The PDK used here is IHP SG13G2 with a modified .lib file: the timing, capacitance and power values were changed, while the .lef, .gds and wire RC files are unchanged. All results below are for the modified .lib, and differ from what the original PDK gives.

===== config.mk =====
export PLATFORM = ihp-sg13g2
export DESIGN_NAME = instr_mem_pipe
export DESIGN_NICKNAME = d
export VERILOG_FILES = /design/src/rtl/instr_mem_pipe.sv
export SDC_FILE = /design/constraint.sdc
export NUM_CORES = 2
export LEC_CHECK = 0
export ABC_CLOCK_PERIOD_IN_PS = 2200
export BUFFER_PORTS_ARGS = -buffer_cell sg13g2_buf_2
export CELL_PAD_IN_SITES_DETAIL_PLACEMENT = 0
export CELL_PAD_IN_SITES_GLOBAL_PLACEMENT = 2
export CORE_MARGIN = 18
export CORE_UTILIZATION = 44
export DETAILED_ROUTE_END_ITERATION = 8
export LIB_FILES = /design/modified/sg13g2_stdcell_typ_1p20V_25C.lib
export PLACE_DENSITY = 0.79
export REMOVE_ABC_BUFFERS = 1
export SETUP_SLACK_MARGIN = 0.4
export SLEW_MARGIN = 20
export SYNTH_ARGS = -nofsm -noshare
export SYNTH_HDL_FRONTEND = slang
export SYNTH_SLANG_ARGS = --single-unit

===== constraint.sdc =====
create_clock -name clk -period 2.2 [get_ports clk]
set_input_delay 0.33 -clock clk [delete_from_list [all_inputs] [get_ports clk]]
set_output_delay 0.33 -clock clk [all_outputs]
set_load 0.02 [all_outputs]

===== src/rtl/instr_mem_pipe.sv =====
// Instruction memory with a one-entry registered fetch response.
// On reset the whole array is overwritten with FILL, one word per cycle.
// After that the block serves fetches with 1-cycle latency and accepts
// program-load writes. Bad fetch addresses return FILL with a fault flag.
// Bad write addresses are dropped without a fault.
module instr_mem_pipe #(
    parameter int                DATA_W = 32,
    parameter int                DEPTH  = 64,
    parameter int                ADDR_W = 32,
    parameter logic [DATA_W-1:0] FILL   = '0
) (
    input  logic              clk,
    input  logic              reset_n,
    // fetch request
    input  logic              req_valid,
    output logic              req_ready,
    input  logic [ADDR_W-1:0] req_addr,
    // fetch response
    output logic              resp_valid,
    input  logic              resp_ready,
    output logic [DATA_W-1:0] resp_data,
    output logic              resp_fault,
    // program load
    input  logic              wr_en,
    input  logic [ADDR_W-1:0] wr_addr,
    input  logic [DATA_W-1:0] wr_data,
    // status
    output logic              busy
);

    localparam int BYTES = DATA_W / 8;
    localparam int OFF   = $clog2(BYTES);
    localparam int IDX_W = $clog2(DEPTH);

    // One past the last legal byte address. It is one bit wider than the
    // address so the bound is representable even when it equals 2**ADDR_W.
    localparam logic [ADDR_W:0] LIMIT = (ADDR_W + 1)'(DEPTH * BYTES);

    typedef enum logic {
        ST_INIT = 1'b0,
        ST_RUN  = 1'b1
    } state_t;

    state_t            r_state;
    state_t            w_state_nxt;
    logic [IDX_W-1:0]  r_init_cnt;
    logic [DATA_W-1:0] r_mem [DEPTH];

    logic              r_resp_valid;
    logic [DATA_W-1:0] r_resp_data;
    logic              r_resp_fault;

    logic              w_req_ok;
    logic [IDX_W-1:0]  w_req_idx;
    logic              w_wr_ok;
    logic [IDX_W-1:0]  w_wr_idx;
    logic              w_req_ready;
    logic              w_accept;
    logic [DATA_W-1:0] w_rd_word;

    logic              w_mem_we;
    logic [IDX_W-1:0]  w_mem_idx;
    logic [DATA_W-1:0] w_mem_wdata;

    // An address is usable when it is word aligned and below the array size.
    function automatic logic addr_ok(input logic [ADDR_W-1:0] a);
        return (a[OFF-1:0] == '0) && ({1'b0, a} < LIMIT);
    endfunction

    // Address decode for the fetch port and the load port.
    always_comb begin
        w_req_ok  = addr_ok(req_addr);
        w_req_idx = req_addr[OFF+IDX_W-1:OFF];
        w_wr_ok   = addr_ok(wr_addr);
        w_wr_idx  = wr_addr[OFF+IDX_W-1:OFF];
    end

    // Fetch handshake. The output register can take a new word when it is
    // empty or is being drained in this same cycle.
    always_comb begin
        w_req_ready = (r_state == ST_RUN) && (!r_resp_valid || resp_ready);
        w_accept    = req_valid && w_req_ready;
        w_rd_word   = r_mem[w_req_idx];
    end

    // FSM state register and init counter.
    // NOTE: sequential state uses non-blocking assignments so that every
    // register samples pre-edge values, regardless of block ordering.
    always_ff @(posedge clk or negedge reset_n) begin
        if (!reset_n) begin
            r_state    <= ST_INIT;
            r_init_cnt <= '0;
        end else begin
            r_state <= w_state_nxt;
            if (r_state == ST_INIT) begin
                r_init_cnt <= r_init_cnt + IDX_W'(1);
            end
        end
    end

    // FSM next state: leave INIT on the same edge that fills the last word.
    // NOTE: the default assignment comes first, so no path through this
    // block leaves the target unassigned. That prevents an inferred latch.
    always_comb begin
        w_state_nxt = r_state;
        case (r_state)
            ST_INIT: begin
                if (r_init_cnt == IDX_W'(DEPTH - 1)) begin
                    w_state_nxt = ST_RUN;
                end
            end
            ST_RUN:  w_state_nxt = ST_RUN;
            default: w_state_nxt = ST_INIT;
        endcase
    end

    // Single write port: the init fill owns it in INIT. After that, any
    // aligned, in-range load write uses it, whatever the fetch handshake state.
    always_comb begin
        w_mem_we    = 1'b0;
        w_mem_idx   = w_wr_idx;
        w_mem_wdata = wr_data;
        if (r_state == ST_INIT) begin
            w_mem_we    = 1'b1;
            w_mem_idx   = r_init_cnt;
            w_mem_wdata = FILL;
        end else if (wr_en && w_wr_ok) begin
            w_mem_we = 1'b1;
        end
    end

    // Memory array write. A fetch on the same edge reads the pre-edge
    // contents, which gives read-before-write on a collision.
    // NOTE: the array is deliberately not on reset_n. The INIT fill
    // rewrites every word after each reset, so it maps onto plain RAM.
    always_ff @(posedge clk) begin
        if (w_mem_we) begin
            r_mem[w_mem_idx] <= w_mem_wdata;
        end
    end

    // Output register: load on accept, clear when drained, hold while stalled.
    always_ff @(posedge clk or negedge reset_n) begin
        if (!reset_n) begin
            r_resp_valid <= 1'b0;
            r_resp_data  <= '0;
            r_resp_fault <= 1'b0;
        end else if (w_accept) begin
            r_resp_valid <= 1'b1;
            r_resp_data  <= w_req_ok ? w_rd_word : FILL;
            r_resp_fault <= !w_req_ok;
        end else if (resp_ready) begin
            r_resp_valid <= 1'b0;
        end
    end

    // Output drive.
    always_comb begin
        req_ready  = w_req_ready;
        resp_valid = r_resp_valid;
        resp_data  = r_resp_data;
        resp_fault = r_resp_fault;
        busy       = (r_state == ST_INIT);
    end

endmodule


===== ihp-sg13g2_excerpts/config.mk =====
# From ihp-sg13g2/config.mk (excerpt)
# A value set with ?= is a default, which the design's own settings replace.
export DONT_USE_CELLS += \
sg13g2_lgcp_1 \
sg13g2_sighold \
sg13g2_slgcp_1 \
sg13g2_dfrbp_2
export IO_PLACER_V ?= Metal2
export IO_PLACER_H ?= Metal3
export MIN_ROUTING_LAYER    ?= Metal2
export MAX_ROUTING_LAYER    ?= Metal5

===== ihp-sg13g2_excerpts/tech.lef =====
# From ihp-sg13g2/lef/sg13g2_tech.lef (excerpt)
LAYER Metal1
  TYPE ROUTING ;
  DIRECTION HORIZONTAL ;
  PITCH 0.42 ;
  WIDTH 0.16 ;
END Metal1
LAYER Metal2
  TYPE ROUTING ;
  DIRECTION VERTICAL ;
  PITCH 0.48 ;
  WIDTH 0.20 ;
END Metal2
LAYER Metal3
  TYPE ROUTING ;
  DIRECTION HORIZONTAL ;
  PITCH 0.42 ;
  WIDTH 0.20 ;
END Metal3
LAYER Metal4
  TYPE ROUTING ;
  DIRECTION VERTICAL ;
  PITCH 0.48 ;
  WIDTH 0.20 ;
END Metal4
LAYER Metal5
  TYPE ROUTING ;
  DIRECTION HORIZONTAL ;
  PITCH 0.42 ;
  WIDTH 0.20 ;
END Metal5
# From ihp-sg13g2/lef/sg13g2_stdcell.lef (excerpt)
SITE CoreSite
  CLASS CORE ;
  SIZE 0.48 BY 3.78 ;
END CoreSite

===== ihp-sg13g2_excerpts/setRC.tcl =====
# From ihp-sg13g2/setRC.tcl (excerpt)
# kohm/um and pF/um, for estimates until the routed wires are extracted.
set_layer_rc -layer Metal2 -resistance 2.53519E-03 -capacitance 1.69121E-04
set_layer_rc -layer Metal3 -resistance 1.54329E-03 -capacitance 1.82832E-04
set_layer_rc -layer Metal4 -resistance 6.31424E-04 -capacitance 1.66454E-04
set_layer_rc -layer Metal5 -resistance 6.84051E-04 -capacitance 8.57431E-05
set_wire_rc -signal -resistance 2.07259E-03 -capacitance 1.73072E-04
set_wire_rc -clock -resistance 2.48603E-03 -capacitance 1.44812E-04

===== ihp-sg13g2_excerpts/modified/cells.lib =====
/* modified .lib: these are not the original PDK's values */
/* An excerpt, not the whole library; the values are the modified ones that the flow read. It holds,
   for a selection of cell families, the type with the most total area after synthesis. It also
   covers part of the worst setup path after synthesis. Some of that path's arcs have their delay
   table, with only the index points near the path's slews and loads. Where several tables fit an
   arc's edges, the slowest sets its delay; tables that set no delay on this path are left out. The
   other tables are samples, cut to their first index points. Everything else is left out. */
/* /design/modified/sg13g2_stdcell_typ_1p20V_25C.lib (modified) */
library (sg13g2_stdcell_typ_1p20V_25C) {
  delay_model : table_lookup;
  capacitive_load_unit (1,pf);
  leakage_power_unit : "1pW";
  time_unit : "1ns";
  voltage_unit : "1V";
  nom_voltage : 1.2;
  power_lut_template (POWER_7x7ds1) {
    variable_1 : input_transition_time;
    variable_2 : total_output_net_capacitance;
  }
  lu_table_template (TIMING_DELAY_7x7ds1) {
    variable_1 : input_net_transition;
    variable_2 : total_output_net_capacitance;
  }
  power_lut_template (passive_POWER_7x1ds1) {
    variable_1 : input_transition_time;
  }
  cell (sg13g2_a22oi_1) {
    area : 10.8486;
    cell_leakage_power : 91.6509;
    pin (Y) {
      direction : "output";
      function : "!((A1*A2)+(B1*B2))";
      timing () {
        related_pin : "A1";
        timing_sense : negative_unate;
        timing_type : combinational;
        cell_rise (TIMING_DELAY_7x7ds1) {
          index_1 ("0.0186, 0.0966, 0.174");
          index_2 ("0.001, 0.0234");
          values ( \
            "0.0805722, 0.276469", \
            "0.122222, 0.326095", \
            "0.146989, 0.367403" \
          );
        }
      }
    }
    pin (A1) {
      direction : "input";
      capacitance : 0.00297947;
    }
    pin (A2) {
      direction : "input";
      capacitance : 0.00297186;
    }
    pin (B1) {
      direction : "input";
      capacitance : 0.00291636;
    }
    pin (B2) {
      direction : "input";
      capacitance : 0.00289477;
    }
  }
  cell (sg13g2_and2_1) {
    area : 9.072;
    cell_leakage_power : 143.114;
    pin (X) {
      direction : "output";
      function : "(A*B)";
      timing () {
        related_pin : "A";
        timing_sense : positive_unate;
        timing_type : combinational;
        cell_rise (TIMING_DELAY_7x7ds1) {
          index_1 ("0.0186, 0.0966, 0.174");
          index_2 ("0.001, 0.0234, 0.039");
          values ( \
            "0.101435, 0.206675, 0.273541", \
            "0.150685, 0.257415, 0.324164", \
            "0.183005, 0.290998, 0.358093" \
          );
        }
      }
    }
    pin (A) {
      direction : "input";
      capacitance : 0.00223745;
    }
    pin (B) {
      direction : "input";
      capacitance : 0.00223179;
    }
  }
  cell (sg13g2_buf_16) {
    area : 45.36;
    pin (X) {
      direction : "output";
      function : "A";
      timing () {
        related_pin : "A";
        timing_sense : positive_unate;
        timing_type : combinational;
        cell_fall (TIMING_DELAY_7x7ds1) {
          index_1 ("0.0186, 0.0966, 0.174");
          index_2 ("0.001, 0.3744");
          values ( \
            "0.126246, 0.25912", \
            "0.200314, 0.335776", \
            "0.249492, 0.389038" \
          );
        }
      }
    }
    pin (A) {
      direction : "input";
      capacitance : 0.0179024;
    }
  }
  cell (sg13g2_buf_8) {
    area : 23.5872;
    cell_leakage_power : 477.956;
    pin (X) {
      direction : "output";
      function : "A";
      internal_power () {
        related_pin : "A";
        rise_power (POWER_7x7ds1) {
          index_1 ("0.0186, 0.0966");
          index_2 ("0.001, 0.1872, 0.312");
          values ( \
            "0.0328463, 0.0366029, 0.036793", \
            "0.0321993, 0.0347987, 0.0356975" \
          );
        }
      }
    }
    pin (A) {
      direction : "input";
      capacitance : 0.00899407;
    }
  }
  cell (sg13g2_dfrbpq_1) {
    area : 48.9888;
    cell_leakage_power : 474.78;
    pin (Q) {
      direction : "output";
      function : "IQ";
      timing () {
        related_pin : "CLK";
        timing_sense : non_unate;
        timing_type : rising_edge;
        cell_rise (TIMING_DELAY_7x7ds1) {
          index_1 ("0.0186, 0.0966, 0.174");
          index_2 ("0.001, 0.0234, 0.039");
          values ( \
            "0.165691, 0.234849, 0.280764", \
            "0.205516, 0.275284, 0.321322", \
            "0.232725, 0.302365, 0.348391" \
          );
        }
      }
    }
    pin (CLK) {
      direction : "input";
      capacitance : 0.00221574;
      internal_power () {
        rise_power (passive_POWER_7x1ds1) {
          index_1 ("0.0186, 0.0966");
          values ( \
            "0.00784323, 0.00756895" \
          );
        }
      }
    }
    pin (D) {
      direction : "input";
      capacitance : 0.0011357;
    }
    pin (RESET_B) {
      direction : "input";
      capacitance : 0.00406933;
    }
    ff (IQ,IQN) {
      clear : "RESET_B'";
      clocked_on : "CLK";
      next_state : "D";
    }
  }
  cell (sg13g2_inv_1) {
    area : 5.4432;
    cell_leakage_power : 66.1534;
    pin (Y) {
      direction : "output";
      function : "!(A)";
      timing () {
        related_pin : "A";
        timing_sense : negative_unate;
        timing_type : combinational;
        cell_rise (TIMING_DELAY_7x7ds1) {
          index_1 ("0.0186, 0.0966, 0.174");
          index_2 ("0.001, 0.0234, 0.039");
          values ( \
            "0.0292019, 0.120554, 0.181955", \
            "0.0565634, 0.180878, 0.244726", \
            "0.0702322, 0.228663, 0.299957" \
          );
        }
      }
    }
    pin (A) {
      direction : "input";
      capacitance : 0.00229396;
    }
  }
  cell (sg13g2_mux2_1) {
    area : 18.144;
    cell_leakage_power : 229.095;
    pin (X) {
      direction : "output";
      function : "(!S*A0)+(S*A1)";
      timing () {
        related_pin : "S";
        timing_sense : negative_unate;
        timing_type : combinational;
        when : "(A0 * !A1)";
        cell_rise (TIMING_DELAY_7x7ds1) {
          index_1 ("0.0186, 0.0966, 0.174");
          index_2 ("0.001, 0.0234");
          values ( \
            "0.180277, 0.288294", \
            "0.232226, 0.340406", \
            "0.264534, 0.372673" \
          );
        }
      }
      internal_power () {
        related_pin : "S";
        rise_power (POWER_7x7ds1) {
          index_1 ("0.0186, 0.0966");
          index_2 ("0.001, 0.0234");
          values ( \
            "0.00526453, 0.00548527", \
            "0.00521155, 0.0054211" \
          );
        }
      }
    }
    pin (A0) {
      direction : "input";
      capacitance : 0.00275274;
    }
    pin (A1) {
      direction : "input";
      capacitance : 0.00285576;
    }
    pin (S) {
      direction : "input";
      capacitance : 0.00499981;
    }
  }
  cell (sg13g2_nand2_2) {
    area : 10.8864;
    pin (Y) {
      direction : "output";
      function : "!(A*B)";
      timing () {
        related_pin : "B";
        timing_sense : negative_unate;
        timing_type : combinational;
        cell_fall (TIMING_DELAY_7x7ds1) {
          index_1 ("0.3294, 0.6408, 1.263");
          index_2 ("0.001, 0.0468");
          values ( \
            "0.127659, 0.370111", \
            "0.159358, 0.488341", \
            "0.206203, 0.664001" \
          );
        }
      }
    }
    pin (A) {
      direction : "input";
      capacitance : 0.00659811;
    }
    pin (B) {
      direction : "input";
      capacitance : 0.00674149;
    }
  }
  cell (sg13g2_nand2b_1) {
    area : 9.072;
    cell_leakage_power : 81.0293;
    pin (Y) {
      direction : "output";
      function : "!(!A_N*B)";
    }
    pin (A_N) {
      direction : "input";
      capacitance : 0.00264577;
    }
    pin (B) {
      direction : "input";
      capacitance : 0.00356994;
    }
  }
  cell (sg13g2_nor3_2) {
    area : 16.3296;
    cell_leakage_power : 129.997;
    pin (Y) {
      direction : "output";
      function : "!(A+B+C)";
      timing () {
        related_pin : "A";
        timing_sense : negative_unate;
        timing_type : combinational;
        cell_rise (TIMING_DELAY_7x7ds1) {
          index_1 ("0.0186, 0.0966, 0.174");
          index_2 ("0.001, 0.0468");
          values ( \
            "0.0795953, 0.312945", \
            "0.108175, 0.344133", \
            "0.125143, 0.368913" \
          );
        }
      }
    }
    pin (A) {
      direction : "input";
      capacitance : 0.00656605;
    }
    pin (B) {
      direction : "input";
      capacitance : 0.00655705;
    }
    pin (C) {
      direction : "input";
      capacitance : 0.00635191;
    }
  }
  cell (sg13g2_o21ai_1) {
    area : 9.072;
    cell_leakage_power : 113.976;
    pin (Y) {
      direction : "output";
      function : "!((A1+A2)*B1)";
      timing () {
        related_pin : "A2";
        timing_sense : negative_unate;
        timing_type : combinational;
        cell_rise (TIMING_DELAY_7x7ds1) {
          index_1 ("0.0186, 0.0966, 0.174");
          index_2 ("0.001, 0.0234");
          values ( \
            "0.113459, 0.419746", \
            "0.170521, 0.488864", \
            "0.210571, 0.556382" \
          );
        }
      }
    }
    pin (A1) {
      direction : "input";
      capacitance : 0.00300068;
    }
    pin (A2) {
      direction : "input";
      capacitance : 0.00297313;
    }
    pin (B1) {
      direction : "input";
      capacitance : 0.00285657;
    }
  }
  cell (sg13g2_or2_1) {
    area : 9.072;
    cell_leakage_power : 81.5754;
    pin (X) {
      direction : "output";
      function : "(A+B)";
    }
    pin (A) {
      direction : "input";
      capacitance : 0.00232062;
    }
    pin (B) {
      direction : "input";
      capacitance : 0.00215929;
    }
  }
  cell (sg13g2_or3_2) {
    area : 14.5152;
    pin (X) {
      direction : "output";
      function : "(A+B+C)";
      timing () {
        related_pin : "B";
        timing_sense : positive_unate;
        timing_type : combinational;
        cell_fall (TIMING_DELAY_7x7ds1) {
          index_1 ("0.0186, 0.0966");
          index_2 ("0.001, 0.0468, 0.078");
          values ( \
            "0.251491, 0.392454, 0.455421", \
            "0.295973, 0.437444, 0.50118" \
          );
        }
      }
    }
    pin (A) {
      direction : "input";
      capacitance : 0.00243055;
    }
    pin (B) {
      direction : "input";
      capacitance : 0.00237025;
    }
    pin (C) {
      direction : "input";
      capacitance : 0.00225291;
    }
  }
  cell (sg13g2_tiehi) {
    area : 7.2576;
    cell_leakage_power : 34.259;
    pin (L_HI) {
      direction : "output";
      function : "1";
    }
  }
  cell (sg13g2_xnor2_1) {
    area : 14.5152;
    cell_leakage_power : 114.913;
    pin (Y) {
      direction : "output";
      function : "!(A^B)";
      timing () {
        related_pin : "A";
        timing_sense : non_unate;
        timing_type : combinational;
        cell_rise (TIMING_DELAY_7x7ds1) {
          index_1 ("0.0186, 0.0966, 0.174");
          index_2 ("0.001, 0.0234");
          values ( \
            "0.0766985, 0.262845", \
            "0.115532, 0.308202", \
            "0.139657, 0.347377" \
          );
        }
      }
    }
    pin (A) {
      direction : "input";
      capacitance : 0.00556557;
    }
    pin (B) {
      direction : "input";
      capacitance : 0.00503743;
    }
  }
}

The following results are with the modified .lib, not the original.
== The excerpt's cells in the synthesized netlist ==
Instances and area
  dfrbpq_1: number 2089, total area 102337.6 µm²
  mux2_1: number 2136, total area 38755.6 µm²
  buf_8: number 335, total area 7901.7 µm²
  o21ai_1: number 113, total area 1025.1 µm²
  nor3_2: number 62, total area 1012.4 µm²
  a22oi_1: number 88, total area 954.7 µm²
  nand2b_1: number 85, total area 771.1 µm²
  buf_16: number 15, total area 680.4 µm²
  and2_1: number 60, total area 544.3 µm²
  or2_1: number 19, total area 172.4 µm²
  nand2_2: number 8, total area 87.1 µm²
  xnor2_1: number 5, total area 72.6 µm²
  inv_1: number 12, total area 65.3 µm²
  or3_2: number 2, total area 29.0 µm²
  tiehi: number 1, total area 7.3 µm²
  types not in the excerpt (25): number 1347, total area 27647.8 µm²
  all cells: number 6377, total area 182064.5 µm²

== Cell delays on the worst setup path before layout ==
Ideal clock, no wire load.
Start of the path
  kind: reg2reg
  clock arrival at the launching flip-flop: 0.0000 ns
Arc by arc
  dfrbpq_1: arc CLK to Q, transitions rise to rise, input slew 0.0000 ns, load capacitance 0.0182 pF, cell delay 0.2092 ns, output arrival 0.2092 ns
  buf_16: arc A to X, transitions rise to rise, input slew 0.0882 ns, load capacitance 0.0330 pF, cell delay 0.1920 ns, output arrival 0.4011 ns
  buf_16: arc A to X, transitions rise to rise, input slew 0.0507 ns, load capacitance 0.0544 pF, cell delay 0.1642 ns, output arrival 0.5654 ns
  nand2b_2: arc B to Y, transitions rise to fall, input slew 0.0576 ns, load capacitance 0.0056 pF, cell delay 0.0719 ns, output arrival 0.6373 ns
  o21ai_1: arc A2 to Y, transitions fall to rise, input slew 0.0539 ns, load capacitance 0.0140 pF, cell delay 0.3208 ns, output arrival 0.9582 ns
  nand2_2: arc B to Y, transitions rise to fall, input slew 0.3388 ns, load capacitance 0.0088 pF, cell delay 0.1706 ns, output arrival 1.1288 ns
  buf_8: arc A to X, transitions fall to fall, input slew 0.1105 ns, load capacitance 0.0474 pF, cell delay 0.2428 ns, output arrival 1.3715 ns
  or3_2: arc B to X, transitions fall to fall, input slew 0.0721 ns, load capacitance 0.0176 pF, cell delay 0.3332 ns, output arrival 1.7048 ns
  buf_16: arc A to X, transitions fall to fall, input slew 0.0992 ns, load capacitance 0.0627 pF, cell delay 0.2244 ns, output arrival 1.9292 ns
  buf_16: arc A to X, transitions fall to fall, input slew 0.0603 ns, load capacitance 0.0495 pF, cell delay 0.1833 ns, output arrival 2.1124 ns
  mux2_1: arc S to X, transitions fall to rise, input slew 0.0530 ns, load capacitance 0.0011 pF, cell delay 0.2038 ns, output arrival 2.3163 ns
At the end point
  arrival time: 2.3163 ns
  data required time: 2.0704 ns
  slack: -0.2459 ns

The following results are with the modified .lib, not the original.
==> impl_metrics.tcl <==
set metrics [dict create \
    status "finished, violations left" \
    violations "fanout limit, setup timing" \
    gr-usage-all-layers_pct 11.6 \
    antenna_found_initial 3 \
    slew_headroom_pct 67.8 \
    cts_max_level 6 \
    drtAntennaViolNets 0 \
    switching_share_pct 18.2 \
    grt_pass1_wl_um 597000 \
    nets 9880 \
    layout_worst_path_cycle_share_pct 142 \
    critPathBufInv 5 \
    wirelength_metal2_um 220000 \
    power_switching_mw 13.0 \
    finalCoreUtilization_pct 56.5 \
    area_growth_pct 27.4 \
    cp_slowest_cell "o21ai_1" \
    setup_slack_ps -928 \
    hold_violations 0 \
    period_needed_ps 3130 \
    tap_cells 0 \
    cp_max_fo 8 \
    final_common_cell "mux2_1" \
    layout-drive-gt1-share_pct 16.9 \
    startpoint_type "register" \
    power_frac_seq_pct 50.7 \
    p_per_area_mw_per_mm2 308 \
    clock_sinks 2089 \
    syn_area_per_cell_um2 28.6 \
    dp.final_hpwl_um 329000 \
    cts_buffers 343 \
    critPathMaxStageDelay_ps 430 \
    setup.worst_path.start "r_state$_DFF_PN0_" \
    drc_errors 0 \
    tritoncts "done" \
    wire_per_inst_um 43.7 \
    yosysWarnings 1 \
    dp_slack_ps -2350 \
    crit_type "register to register" \
    p_comb_share_pct 3.4 \
    clockBufferDepth 4 \
    synth_top_cell_area_share_pct 56.2 \
    grt_pass1_vias 65400 \
    grt-ovfl-total 0 \
    synth.distinct_cells 40 \
    synth_cells 6377 \
    r2r-start "r_state$_DFF_PN0_" \
    hp-class "input pin to register" \
    timing.hold.ws_ps 145 \
    fin_setup_tns_ps -1443220 \
    slew_violations 0 \
    drtIter0Drc 2939 \
    yosysSeqAreaShare_pct 56.2 \
    die-area_mm2 0.461 \
    wl_metal4_um 7710 \
    power.internal_mw 58.4 \
    viasPerCell 6.13 \
    routabilityCongestion 0.491 \
    drt-total-wl_um 428000 \
    drv_fanout 1 \
    ys_seq_elements 2089 \
    p_total_mw 71.4 \
    rsz0062_at_grt "true" \
    peakVddDrop_uv 16300 \
    endpoint_kind "register" \
    die_y_um 679 \
    synth_area_mm2 0.182 \
    first_pass_iters 6 \
    rows 169 \
    crit_arrival_ps 4060 \
    wl_metal3_um 200000 \
    initial_core_util_pct 44.3 \
    grt_max_degree 17 \
    vias 60100 \
    worstMarginPinSlew_ps 807 \
    required_ps 3140 \
    ys_top_cells_by_area "dfrbpq_1 56%, mux2_1 21%, mux4_1 11%" \
    hold_path.startpoint "wr_data[13]" \
    synthFlopType "dfrbpq_1" \
    power_frac_clock_pct 45.9 \
    die_w_um 679 \
    port-buffer-count 136 \
    finClkSkew_ps 33.4 \
    clk_latency_ps 1090 \
    synth_top_area_cell "dfrbpq_1" \
    io-pin-count 137 \
    path_cells "buf_1 > buf_8 > o21ai_1 > nand2_2 > buf_4 > nor3_2 > buf_8 > buf_1 > mux2_1" \
    crit_family "buffers and inverters" \
    root_buffer "buf_16" \
    fmax_ghz 0.320 \
    core_mm2 0.411 \
    setup_violations 2083 \
    path_clk_slew_ps 60 \
    layout_common_cells "2136 x mux2_1, 2088 x dfrbpq_1, 2048 x tiehi" \
    cap_violations 0 \
    power_leakage_nw 8550 \
]
Yosys cell counts (2+ instances only):
cell	n
mux2_1	2136
dfrbpq_1	2089
mux4_1	508
buf_8	335
buf_2	204
buf_4	125
o21ai_1	113
buf_1	93
a22oi_1	88
nand2_1	86
nand2b_1	85
nor2_1	73
a21oi_1	62
nor3_2	62
and2_1	60
nand3_1	50
a221oi_1	33
nor2b_1	25
nor4_1	25
or2_1	19
buf_16	15
inv_1	12
nand4_1	10
nor3_1	10
and4_1	8
nand2_2	8
nand3b_1	6
or3_1	6
or4_1	6
a21o_1	5
xnor2_1	5
a21oi_2	3
nor4_2	3
and3_1	2
or3_2	2
registers in the layout, summed over array words and instances, names as in the netlist:
name,cells
resp_fault,1
resp_data,32
r_init_cnt,6
r_state,1
resp_valid,1
r_mem,2048
worst paths after layout:
check,end,slack [ps],depth (start not counted)
min reg2reg,r_mem[59][18]$_DFFE_PP_,400,1
max reg2reg,r_mem[30][3]$_DFFE_PP_,-930,9
min in group asynchronous,resp_data[24]$_DFFE_PN0P_,770,2
max in group asynchronous,resp_data[23]$_DFFE_PN0P_,620,4
max,r_mem[30][3]$_DFFE_PP_,-930,9
min,r_mem[15][13]$_DFFE_PP_,150,4
through the flow:
step / cell area, um^2 / std cells
2_1_floorplan: 184000 / 7652
3_3_place_gp: 212000 / 9298
3_5_place_dp: 213000 / 9304
4_1_cts: 231000 / 9747
5_1_grt: 232000 / 9798
6_report: 232000 / 9798
power by group through the flow:
stage / logic (mW) / clock network (mW) / registers [mW]
CTS: 2.33 / 32.8 / 36.2
global placement: 2.30 / 0 / 36.8
floorplan: 0.944 / 0 / 36.8
finish: 2.39 / 32.8 / 36.2
detailed placement: 2.30 / 0 / 36.8
global route: 2.57 / 34.2 / 36.2
cell families (layout without fill, tap and decap cells):
family | Yosys count | count (layout) | synth area share (%)
xor gates and xnor gates | 6 | 6 | 0.0478
AOI/OAI and AO/OA | 304 | 304 | 1.72
muxes | 2644 | 2644 | 31.9
other | 1 | 2049 | 0.00399
and+or+nand+nor | 548 | 548 | 2.96
buffers and inverters | 785 | 2158 | 7.14
DFF | 2089 | 2089 | 56.2
layout make-up:
type                    instances  area, um^2
fillers                     19700      179000
flip-flops and latches       2089      102000
multi-input cells            3502       66800
repair buffers               1782       31500
clock buffers                 363       16400
tie cells                    2048       14900
inverters                      13        83.5
diodes                          1        5.44
per-layer routing:
layer	vias up	GRT usage [%]	part of all wire, %
Metal3	832	20.1	47
Metal5	-	0	0.045
Metal2	28700	26.9	51
Metal4	14	0.208	1.8
Metal1	30500	-	-
worst reg2reg max path, stage by stage, from the launching register on:
cell and delay (ps):
dfrbpq_2 300, buf_1 240, buf_8 210, o21ai_1 430, nand2_2 320, buf_4 330
nor3_2 250, buf_8 340, buf_1 270, mux2_1 300
what timing repair did:
action,in CTS,in global routing
setup buffers,61,50
endpoints found under the setup margin,2118,2118
resized for setup,124,42
hold endpoints to repair,63,0
hold buffers,19,0
pin swaps,16,17
No activity file was read; power rests on OpenSTA's default activity.
